File: config.mk
export PLATFORM = asap7
export DESIGN_NAME = mips_multicycle_core
export DESIGN_NICKNAME = d
export VERILOG_FILES = /design/src/rtl/mips_pkg.sv /design/src/rtl/mips_regfile.sv /design/src/rtl/mips_multicycle_core.sv
export SDC_FILE = /design/constraint.sdc
export NUM_CORES = 2
export LEC_CHECK = 0
export ABC_AREA = 1
export ABC_CLOCK_PERIOD_IN_PS = 500
export BUFFER_PORTS_ARGS = -buffer_cell BUFx2_ASAP7_75t_R
export CORE_MARGIN = 1
export CORE_UTILIZATION = 62
export CORNER = BC
export CTS_BUF_LIST = BUFx8_ASAP7_75t_R BUFx16f_ASAP7_75t_R
export DETAILED_ROUTE_END_ITERATION = 8
export PLACE_DENSITY_LB_ADDON = 0.08
export SLEW_MARGIN = 30
export SYNTH_ARGS = -nofsm -noshare
export SYNTH_HDL_FRONTEND = slang
export SYNTH_SLANG_ARGS = --single-unit
File: constraint.sdc
# times in ps, capacitances in fF
create_clock -name clk -period 500 [get_ports clk]
set_input_delay 0 -clock clk [delete_from_list [all_inputs] [get_ports clk]]
set_output_delay 0 -clock clk [all_outputs]
set_load 5 [all_outputs]
File: src/rtl/mips_pkg.sv
// mips_pkg: opcode/funct encodings, FSM states, ALU ops and decode helpers for the multicycle core
package mips_pkg;
    localparam logic [5:0] OP_R = 6'h00, OP_J = 6'h02, OP_BEQ = 6'h04, OP_ADDIU = 6'h09, OP_LW = 6'h23, OP_SW = 6'h2B;
    localparam logic [5:0] FN_ADDU = 6'h21, FN_SUBU = 6'h23, FN_AND = 6'h24, FN_OR = 6'h25, FN_SLT = 6'h2A;
    typedef enum logic [2:0] {S_IDLE, S_FETCH, S_DECODE, S_EXEC, S_MEM, S_WB, S_TRAP} state_t;
    typedef enum logic [2:0] {ALU_ADD, ALU_SUB, ALU_AND, ALU_OR, ALU_SLT} alu_op_t;
    function automatic logic is_legal(input logic [5:0] op, input logic [5:0] fn);
        return op == OP_R ? fn inside {FN_ADDU, FN_SUBU, FN_AND, FN_OR, FN_SLT}
                          : op inside {OP_J, OP_BEQ, OP_ADDIU, OP_LW, OP_SW};
    endfunction
    function automatic alu_op_t alu_op_of(input logic [5:0] op, input logic [5:0] fn);
        return op != OP_R ? ALU_ADD : fn == FN_SUBU ? ALU_SUB : fn == FN_AND ? ALU_AND :
               fn == FN_OR ? ALU_OR : fn == FN_SLT ? ALU_SLT : ALU_ADD;
    endfunction
endpackage

File: src/rtl/mips_regfile.sv
// mips_regfile: 32x32 register file, two async reads, one sync write, $0 reads as zero
module mips_regfile #(
    parameter bit CLR_REGS = 1'b1
) (
    input  logic        clk,
    input  logic        reset,
    input  logic [4:0]  ra1,
    input  logic [4:0]  ra2,
    output logic [31:0] rd1,
    output logic [31:0] rd2,
    input  logic        we,
    input  logic [4:0]  wa,
    input  logic [31:0] wd
);
    logic [31:0] regs [32];
    assign rd1 = ra1 == 5'd0 ? 32'd0 : regs[ra1];
    assign rd2 = ra2 == 5'd0 ? 32'd0 : regs[ra2];
    always_ff @(posedge clk) begin
        if (reset) begin
            if (CLR_REGS) for (int i = 0; i < 32; i++) regs[i] <= '0;
        end else if (we && wa != 5'd0) regs[wa] <= wd;
    end
endmodule

File: src/rtl/mips_multicycle_core.sv
// mips_multicycle_core: multicycle MIPS-I subset core with a shared req/ready memory port and a trap state
module mips_multicycle_core
    import mips_pkg::*;
#(
    parameter logic [31:0] RESET_PC = 32'h0000_0000,
    parameter int          MAX_WAIT = 16,
    parameter bit          CLR_REGS = 1'b1
) (
    input  logic        clk,
    input  logic        reset,
    output logic        mem_req,
    output logic        mem_we,
    output logic [31:0] mem_addr,
    output logic [31:0] mem_wdata,
    input  logic [31:0] mem_rdata,
    input  logic        mem_ready,
    output logic        retire,
    output logic [31:0] pc_out,
    output logic        halted
);
    localparam int WW = $clog2(MAX_WAIT + 1);
    state_t state, state_n;
    alu_op_t alu_op;
    logic [31:0] pc, ir, a, b, alu_out, mdr, imm, src, alu_res, rd1, rd2;
    logic [WW-1:0] wait_cnt;
    logic [5:0] op;
    logic retire_q, done, xfer, timeout;
    assign op = ir[31:26];
    assign imm = {{16{ir[15]}}, ir[15:0]};
    assign src = op == OP_R ? b : imm;
    assign alu_op = alu_op_of(op, ir[5:0]);
    assign alu_res = alu_op == ALU_SUB ? a - src : alu_op == ALU_AND ? a & src : alu_op == ALU_OR ? a | src :
                     alu_op == ALU_SLT ? {31'd0, $signed(a) < $signed(src)} : a + src;
    assign mem_req = !reset && (state == S_FETCH || state == S_MEM);
    assign mem_we = mem_req && state == S_MEM && op == OP_SW;
    assign mem_addr = !reset && state == S_MEM ? alu_out : pc;
    assign mem_wdata = b;
    assign retire = retire_q && !reset;
    assign halted = !reset && state == S_TRAP;
    assign xfer = mem_req && mem_ready;
    assign timeout = mem_req && !mem_ready && wait_cnt == WW'(MAX_WAIT - 1);
    mips_regfile #(.CLR_REGS(CLR_REGS)) u_rf (
        .clk(clk), .reset(reset), .ra1(ir[25:21]), .ra2(ir[20:16]), .rd1(rd1), .rd2(rd2),
        .we(state == S_WB), .wa(op == OP_R ? ir[15:11] : ir[20:16]), .wd(op == OP_LW ? mdr : alu_out)
    );
    always_comb begin
        state_n = state;
        done = 1'b0;
        case (state)
            S_IDLE:   state_n = S_FETCH;
            S_FETCH:  state_n = xfer ? S_DECODE : timeout ? S_TRAP : S_FETCH;
            S_DECODE: state_n = is_legal(op, ir[5:0]) ? S_EXEC : S_TRAP;
            S_EXEC: begin
                done = op == OP_BEQ || op == OP_J;
                state_n = done ? S_FETCH : op == OP_LW || op == OP_SW ? (alu_res[1:0] != 2'b00 ? S_TRAP : S_MEM) : S_WB;
            end
            S_MEM: begin
                done = xfer && op == OP_SW;
                state_n = xfer ? (op == OP_SW ? S_FETCH : S_WB) : timeout ? S_TRAP : S_MEM;
            end
            S_WB: begin
                done = 1'b1;
                state_n = S_FETCH;
            end
            default:  state_n = S_TRAP;
        endcase
    end
    always_ff @(posedge clk) begin
        if (reset) begin
            state <= S_IDLE;
            pc <= RESET_PC;
            pc_out <= RESET_PC;
            ir <= '0;
            a <= '0;
            b <= '0;
            alu_out <= '0;
            mdr <= '0;
            wait_cnt <= '0;
            retire_q <= 1'b0;
        end else begin
            state <= state_n;
            retire_q <= done;
            wait_cnt <= mem_req && !mem_ready && state_n == state ? wait_cnt + 1'b1 : '0;
            if (state == S_FETCH && xfer) begin
                ir <= mem_rdata;
                pc_out <= pc;
                pc <= pc + 32'd4;
            end
            if (state == S_DECODE) begin
                a <= rd1;
                b <= rd2;
            end
            if (state == S_EXEC) begin
                alu_out <= alu_res;
                if (op == OP_BEQ && a == b) pc <= pc + {imm[29:0], 2'b00};
                if (op == OP_J) pc <= {pc[31:28], ir[25:0], 2'b00};
            end
            if (state == S_MEM && xfer && op == OP_LW) mdr <= mem_rdata;
        end
    end
endmodule
## Yosys cells after proc, flatten, opt, wreduce, memory -nomap -nowiden

Memory sizes are Yosys's and may differ from the RTL's. A register that Yosys moved wholly into a read port is not among the register bits.
Index checks and enable logic that the tools add are counted.

| operators by class | value |
|---|---|
| muxes and demuxes | 43 |
| equal/unequal tests | 24 |
| add/sub/neg operators | 5 |
| reductions and logical operators | 33 |
| bitwise operators | 3 |
| order comparisons | 1 |

Operators by type and width:

| kind | number |
|---|---|
| 2-to-1 mux 32 bit | 14 |
| adder 32 bit | 2 |
| == test 6 bit (second input constant) | 7 |
| 2-to-1 mux 3 bit | 11 |
| adder 32 x 3 -> 32 bit (second input constant) | 1 |
| AND 32 bit | 1 |
| == test 32 bit | 1 |
| less-than comparator 32 bit | 1 |
| OR 32 bit | 1 |
| OR reduction 32 bit | 1 |
| subtractor 32 bit | 1 |
| 2-to-1 mux 5 bit | 6 |
| logical AND 1 bit | 16 |
| case mux 3 bit (5 select lines) | 1 |
| nonzero test 5 bit | 3 |
| == test 3 x 2 -> 1 bit (second input constant) | 4 |
| == test 3 bit (second input constant) | 4 |
| zero test 5 bit | 2 |
| 2-to-1 mux 1 bit | 7 |
| == test 3 x 1 -> 1 bit (second input constant) | 2 |
| == test 6 x 2 -> 1 bit (second input constant) | 1 |
| == test 6 x 3 -> 1 bit (second input constant) | 1 |
| == test 6 x 4 -> 1 bit (second input constant) | 1 |
| zero test 6 bit | 1 |
| other kinds (13) | 19 |

| storage, ports and cells | value |
|---|---|
| bits of input ports | 35 |
| memories kept | 1 |
| register bits after elaboration | 233 |
| bits in writable memories | 1024 |

Memories:

| name | depth | width | read ports | clocked after Yosys merged registers in | wr ports | RTL line | text |
|---|---|---|---|---|---|---|---|
| u_rf.regs | 32 | 32 | 2 | 2 | 32 | mips_regfile.sv:15 | `logic [31:0] regs [32];` |

## Logic depth before layout (Yosys ltp)

| logic depth | value |
|---|---|
| depth after elaboration | 20 |
| mapped depth | 28 |

## By module

Synthesis repeated with hierarchy kept, for this count alone.

| second synthesis, totals | value |
|---|---|
| cells, all modules | 10536 |
| area total of the unflattened synthesis | 1254.930 sq um |

By module, submodules not included:

| module | seq. area each (sq um) | cells each | instances | area an instance (sq um) |
|---|---|---|---|---|
| mips_regfile | 289.267 | 8002 | 1 | 968.054 |
| mips_multicycle_core | 66.776 | 2534 | 1 | 286.876 |

## Worst setup path before layout

OpenSTA, ideal clock, no wires.

| timing path | value |
|---|---|
| kind | register to register |
| start | register ir[30] |
| end | register wait_cnt[0] |
| required time | 485.4 ps |
| arrival | 459.4 ps |
| setup slack | 26.0 ps |
| stages on the path, launching flop included | 28 |
| clock period less this slack | 474.0 ps |
| cells stage by stage | DFFHQNx1 -> NAND2x2 -> NOR2x2 -> NAND2x2 -> BUFx12f -> BUFx12f -> NAND2x1 -> AOI21x1 -> NOR2x2 -> NOR2x1 -> INVx1 -> OAI21x1 -> AOI21x1 -> NAND2x1 -> AND2x2 -> AO21x2 -> AO21x1 -> AO221x1 -> FAx1 -> AO21x1 -> AOI22x1 -> OA21x2 -> NAND2x1 -> NAND2x1 -> NAND2x1 -> OR2x2 -> AO21x1 -> NOR2x1 |

| between the ends | value |
|---|---|
| word-level cells in the longest chain between the ends | 16 |

Ends and longest elaborated chain:

| what | RTL line | text |
|---|---|---|
| start, declared | mips_multicycle_core.sv:24 | `logic [31:0] pc, ir, a, b, alu_out, mdr, imm, src, alu_res, rd1, rd2;` |
| start signal, assigned | mips_multicycle_core.sv:85 | `ir <= mem_rdata;` |
| zero test 6 bit or nonzero test 6 bit (tied branches) | mips_pkg.sv:8, mips_multicycle_core.sv:30, mips_pkg.sv:12 |  |
| 2-to-1 mux 32 bit or 2-to-1 mux 3 bit (tied branches) | mips_multicycle_core.sv:30, mips_pkg.sv:12 |  |
| adder 32 bit, or another cell as far along | mips_multicycle_core.sv:33 | `alu_op == ALU_SLT ? {31'd0, $signed(a) < $signed(src)} : a + src;` |
| 2-to-1 mux 32 bit | mips_multicycle_core.sv:33 |  |
| 2-to-1 mux 32 bit (3 in a row) | mips_multicycle_core.sv:32 | `assign alu_res = alu_op == ALU_SUB ? a - src : alu_op == ALU_AND ? a & src : alu_op == ALU_OR ? a \| src :` |
| nonzero test 2 bit | mips_multicycle_core.sv:55 | `state_n = done ? S_FETCH : op == OP_LW \|\| op == OP_SW ? (alu_res[1:0] != 2'b00 ? S_TRAP : S_MEM) : S_WB;` |
| 2-to-1 mux 2 bit (2 in a row) | mips_multicycle_core.sv:55 |  |
| 2-to-1 mux 3 bit | mips_multicycle_core.sv:55 |  |
| case mux 3 bit (5 select lines) * | mips_multicycle_core.sv:49 | `case (state)` |
| == test 3 bit * | mips_multicycle_core.sv:83 | `wait_cnt <= mem_req && !mem_ready && state_n == state ? wait_cnt + 1'b1 : '0;` |
| logical AND 1 bit * | mips_multicycle_core.sv:83 |  |
| inverter 1 bit (no source line) * | n/a |  |
| OR reduction 2 bit (no source line) * | n/a |  |
| end signal, assigned | mips_multicycle_core.sv:83 |  |
| end, declared | mips_multicycle_core.sv:25 | `logic [WW-1:0] wait_cnt;` |

Mark *: on every way between the ends. The rest lies on a longest branch, timed or not.
A chain may end at the register's enable or synchronous reset.

## Worst setup path after layout

| timing path | value |
|---|---|
| start | register ir[30] |
| end | register wait_cnt[2] |

The elaborated chain is that of the path after synthesis.

==> qor.csv <==
stage,metric,value,unit
outcome,status,completed,
drt,drt_wl_total,36500,um
drt,wl_m4,7530,um
drt,drt_iter0_markers,2870,
critical_path,worstPathRequired,571,ps
grt,grt_pass1_vias,79500,
drt,antenna_left,0,
timing,fin_tns_setup,0,ps
power,ir_drop,4.04,mV
critical_path,crit_top_cell,NAND2x1,
cts,cts_tree,done,
synthesis,netlist_instances,9337,
drt,drt-m2-wl,10300,um
grt,grt_pass1_wl,50900,um
run,cap_viol_max_count,0,
die,die_width,43.8,um
critical_path,critPathLaunchType,register,
synthesis,seq_area_frac_synth,0.331,
synthesis,syn-cell-area,1090,sq um
timing,finalCritPeriodShare,0.978,
drt,avgViaCountPerCell,10.0,
die,die_area,1920,sq um
synthesis,ys_ff_latch,1231,
critical_path,crit_path_max_fanout,5,
cells_and_area,antenna_cells,0,
critical_path,crit_path_max_incr_delay,51,ps
cells_and_area,fin_nets,9084,
hold_path,hp-start,mem_rdata[25],
drt,drt_pass1_iterations,6,
synthesis,synthArstFlopShare,0,
power,powerDensity,7810,nW/um^2
synthesis,synthDistinctLibCells,46,
die,io_pins,135,
critical_path,crit_buf_inv,2,
critical_path,critical_path_class,register to register,
drt,drc_errors,0,
cts,cts.sinks,1231,
die,initial_utilization,0.625,
placement,hpwlAfterDp,22400,um
synthesis,synthFlopType,DFFHQNx1,
synthesis,synth_warnings,1,
placement,place_congestion,0.659,
critical_path,arrival,560,ps
timing,holdWs,4.71,ps
critical_path,cp-startpoint,ir[30],
timing,finalCriticalPeriod,489,ps
cells_and_area,final_cell_mix,"1,375 x INVx1, 1,235 x AO21x1, 1,223 x DFFHQNx1, 1,023 x AO32x1, 832 x OA21x2",
timing,setup_viol,0,
critical_path,end_kind,register,
cells_and_area,drive_above_1_share,0.271,
cts,clock-root-buffer,BUFx8,
cts,h-tree-depth,3,
synthesis,syn_area_per_cell,0.116,sq um
timing,worstMarginPinSlew,263,ps
cells_and_area,syn2layout_area_growth,1.92,%
placement,io_buffers,132,
timing,hold_viol,0,
critical_path,crit_slowest_cell,DFFHQNx2,
timing,slew_viol_final,0,
grt,grt_max_degree,262,
die,core_area,1740,sq um
die,die_h,43.8,um
drt,wl_m3,17000,um
timing,relSlewSlack,0.178,
critical_path,r2r-start,ir[30],
power,p_leak,774,nW
critical_path,crit_family,simple AND/OR/NAND/NOR gates,
cts,insertion_delay,87,ps
grt,overflow,0,
drt,highest_layer,M7,
drt,vias,95000,
grt,grtUsageTotal,0.219,
cells_and_area,mostFrequentLayoutCell,INVx1,
cts,cts_buffers,68,
cts,clock_path_buffers,3,
cts,clk_pin_slew,20,ps
drt,post_drt_wl_per_cell,3.85,um
die,row_count,154,
timing,finClkSkew,10.3,ps
cells_and_area,nFillCells,9511,
hold_path,hp-class,primary input to register,
timing,fmax,2040,MHz
routing by layer:
layer,vias to the layer above,GRT usage
M1,32500,-
M2,50600,0.477
M3,10900,0.436
M4,1104,0.0975
M5,51,0.0591
M6,4,0.00273
M7,-,0.00150
timing repair:
item | in CTS | in global routing
setup buffers | 0 | 6
gates resized for setup | 0 | 5
setup endpoints to repair | 0 | 5
hold buffers | 214 | 0
endpoints found under the hold margin | 132 | 0
area by class of cell:
cell class / instances / area (sq um) / area share
sequential: 1231 / 359 / 0.325
clock buffer: 86 / 24.8 / 0.0224
timing repair buffer: 616 / 53.6 / 0.0484
tie: 2 / 0.0875 / 0.0000790
clock inverter: 34 / 2.20 / 0.00199
inverter: 1390 / 61.3 / 0.0554
multi-input combinational: 5735 / 594 / 0.537
tap: 386 / 11.3 / 0.0102
registers in the layout, indices dropped and copies added, names as in the netlist, 30 cells and up, named ones only:
signal,count
u_rf.regs,992
a,32
alu_out,32
ir,32
mdr,32
mem_wdata,32
pc,30
pc_out,30
where the power goes:
| part | switching (mW) | internal [mW] |
|---|---|---|
| sequential | 0.0340 | 3.74 |
| clock | 1.40 | 1.42 |
| combinational | 1.18 | 0.866 |
| total | 2.62 | 6.03 |
cells in the mapped netlist, types with 2 or more instances:
cell | number | area (sq um)
NAND2x2 | 15 | 2.19
DFFHQNx1 | 1231 | 359
FAx1 | 5 | 1.02
AO32x1 | 1023 | 119
INVx2 | 9 | 0.525
AND3x1 | 171 | 15.0
AOI22x1 | 12 | 1.75
NAND2x1 | 648 | 56.7
OAI22x1 | 2 | 0.292
AOI221x1 | 5 | 1.02
NOR2x2 | 21 | 3.06
AO22x1 | 15 | 1.97
NOR2x1 | 209 | 18.3
AOI21x1 | 222 | 25.9
AO21x1 | 1236 | 108
AND4x1 | 12 | 1.22
NOR3x1 | 4 | 0.642
AND5x1 | 11 | 1.28
XNOR2x2 | 27 | 4.33
OR2x2 | 7 | 0.612
OR4x1 | 32 | 3.27
BUFx6f | 3 | 0.437
OAI21x1 | 224 | 26.1
BUFx3 | 4 | 0.350
XOR2x2 | 101 | 16.2
INVx1 | 1380 | 60.4
OA211x2 | 523 | 61.0
BUFx12f | 2 | 0.525
BUFx2 | 966 | 70.4
AND2x2 | 149 | 13.0
AO21x2 | 2 | 0.204
OR3x1 | 122 | 10.7
MAJx2 | 9 | 1.18
OR5x1 | 6 | 0.700
AO221x1 | 62 | 9.04
NAND3x1 | 23 | 3.69
BUFx4 | 4 | 0.408
OA21x2 | 832 | 84.9
path summary, 6_finish.rpt:
kind / endpoint / slack, ps / depth (start not counted)
max reg2reg: wait_cnt[2] / 11 / 28
max: wait_cnt[2] / 11 / 28
min: register / 5 / 8
min reg2reg: alu_out[4] / 44 / 1
logic make-up after synthesis:
kind of cell	count (synthesis)	synth area share
buf+inv	2370	0.123
xor+xnor	129	0.0191
flops	1231	0.331
simple gates	1431	0.120
compound gates	4161	0.405
other cells	1	0.0000403
fa+ha+maj	14	0.00203
tightest hold or removal path: stages:
cell	delay (ps)
BUFx2	10
BUFx2	12
BUFx2	12
BUFx2	13
BUFx2	12
BUFx2	13
OA21x2	16
OA21x2	12
stage by stage:
| step | utilization | instance area [sq um] | instances | setup WS (ps) | power, mW |
|---|---|---|---|---|---|
| floorplan | - | 1090 | 9338 | 26.0 | 5.53 |
| global placement | 0.611 | 1060 | 9133 | 9.84 | 5.83 |
| detailed placement | 0.611 | 1060 | 9137 | 5.15 | 5.84 |
| CTS | 0.636 | 1110 | 9471 | 6.35 | 8.55 |
| global route | 0.637 | 1110 | 9480 | -0.244 | 8.74 |
| finish | 0.637 | 1110 | 9480 | 10.9 | 8.65 |
(Power assumes the default switching activity.)
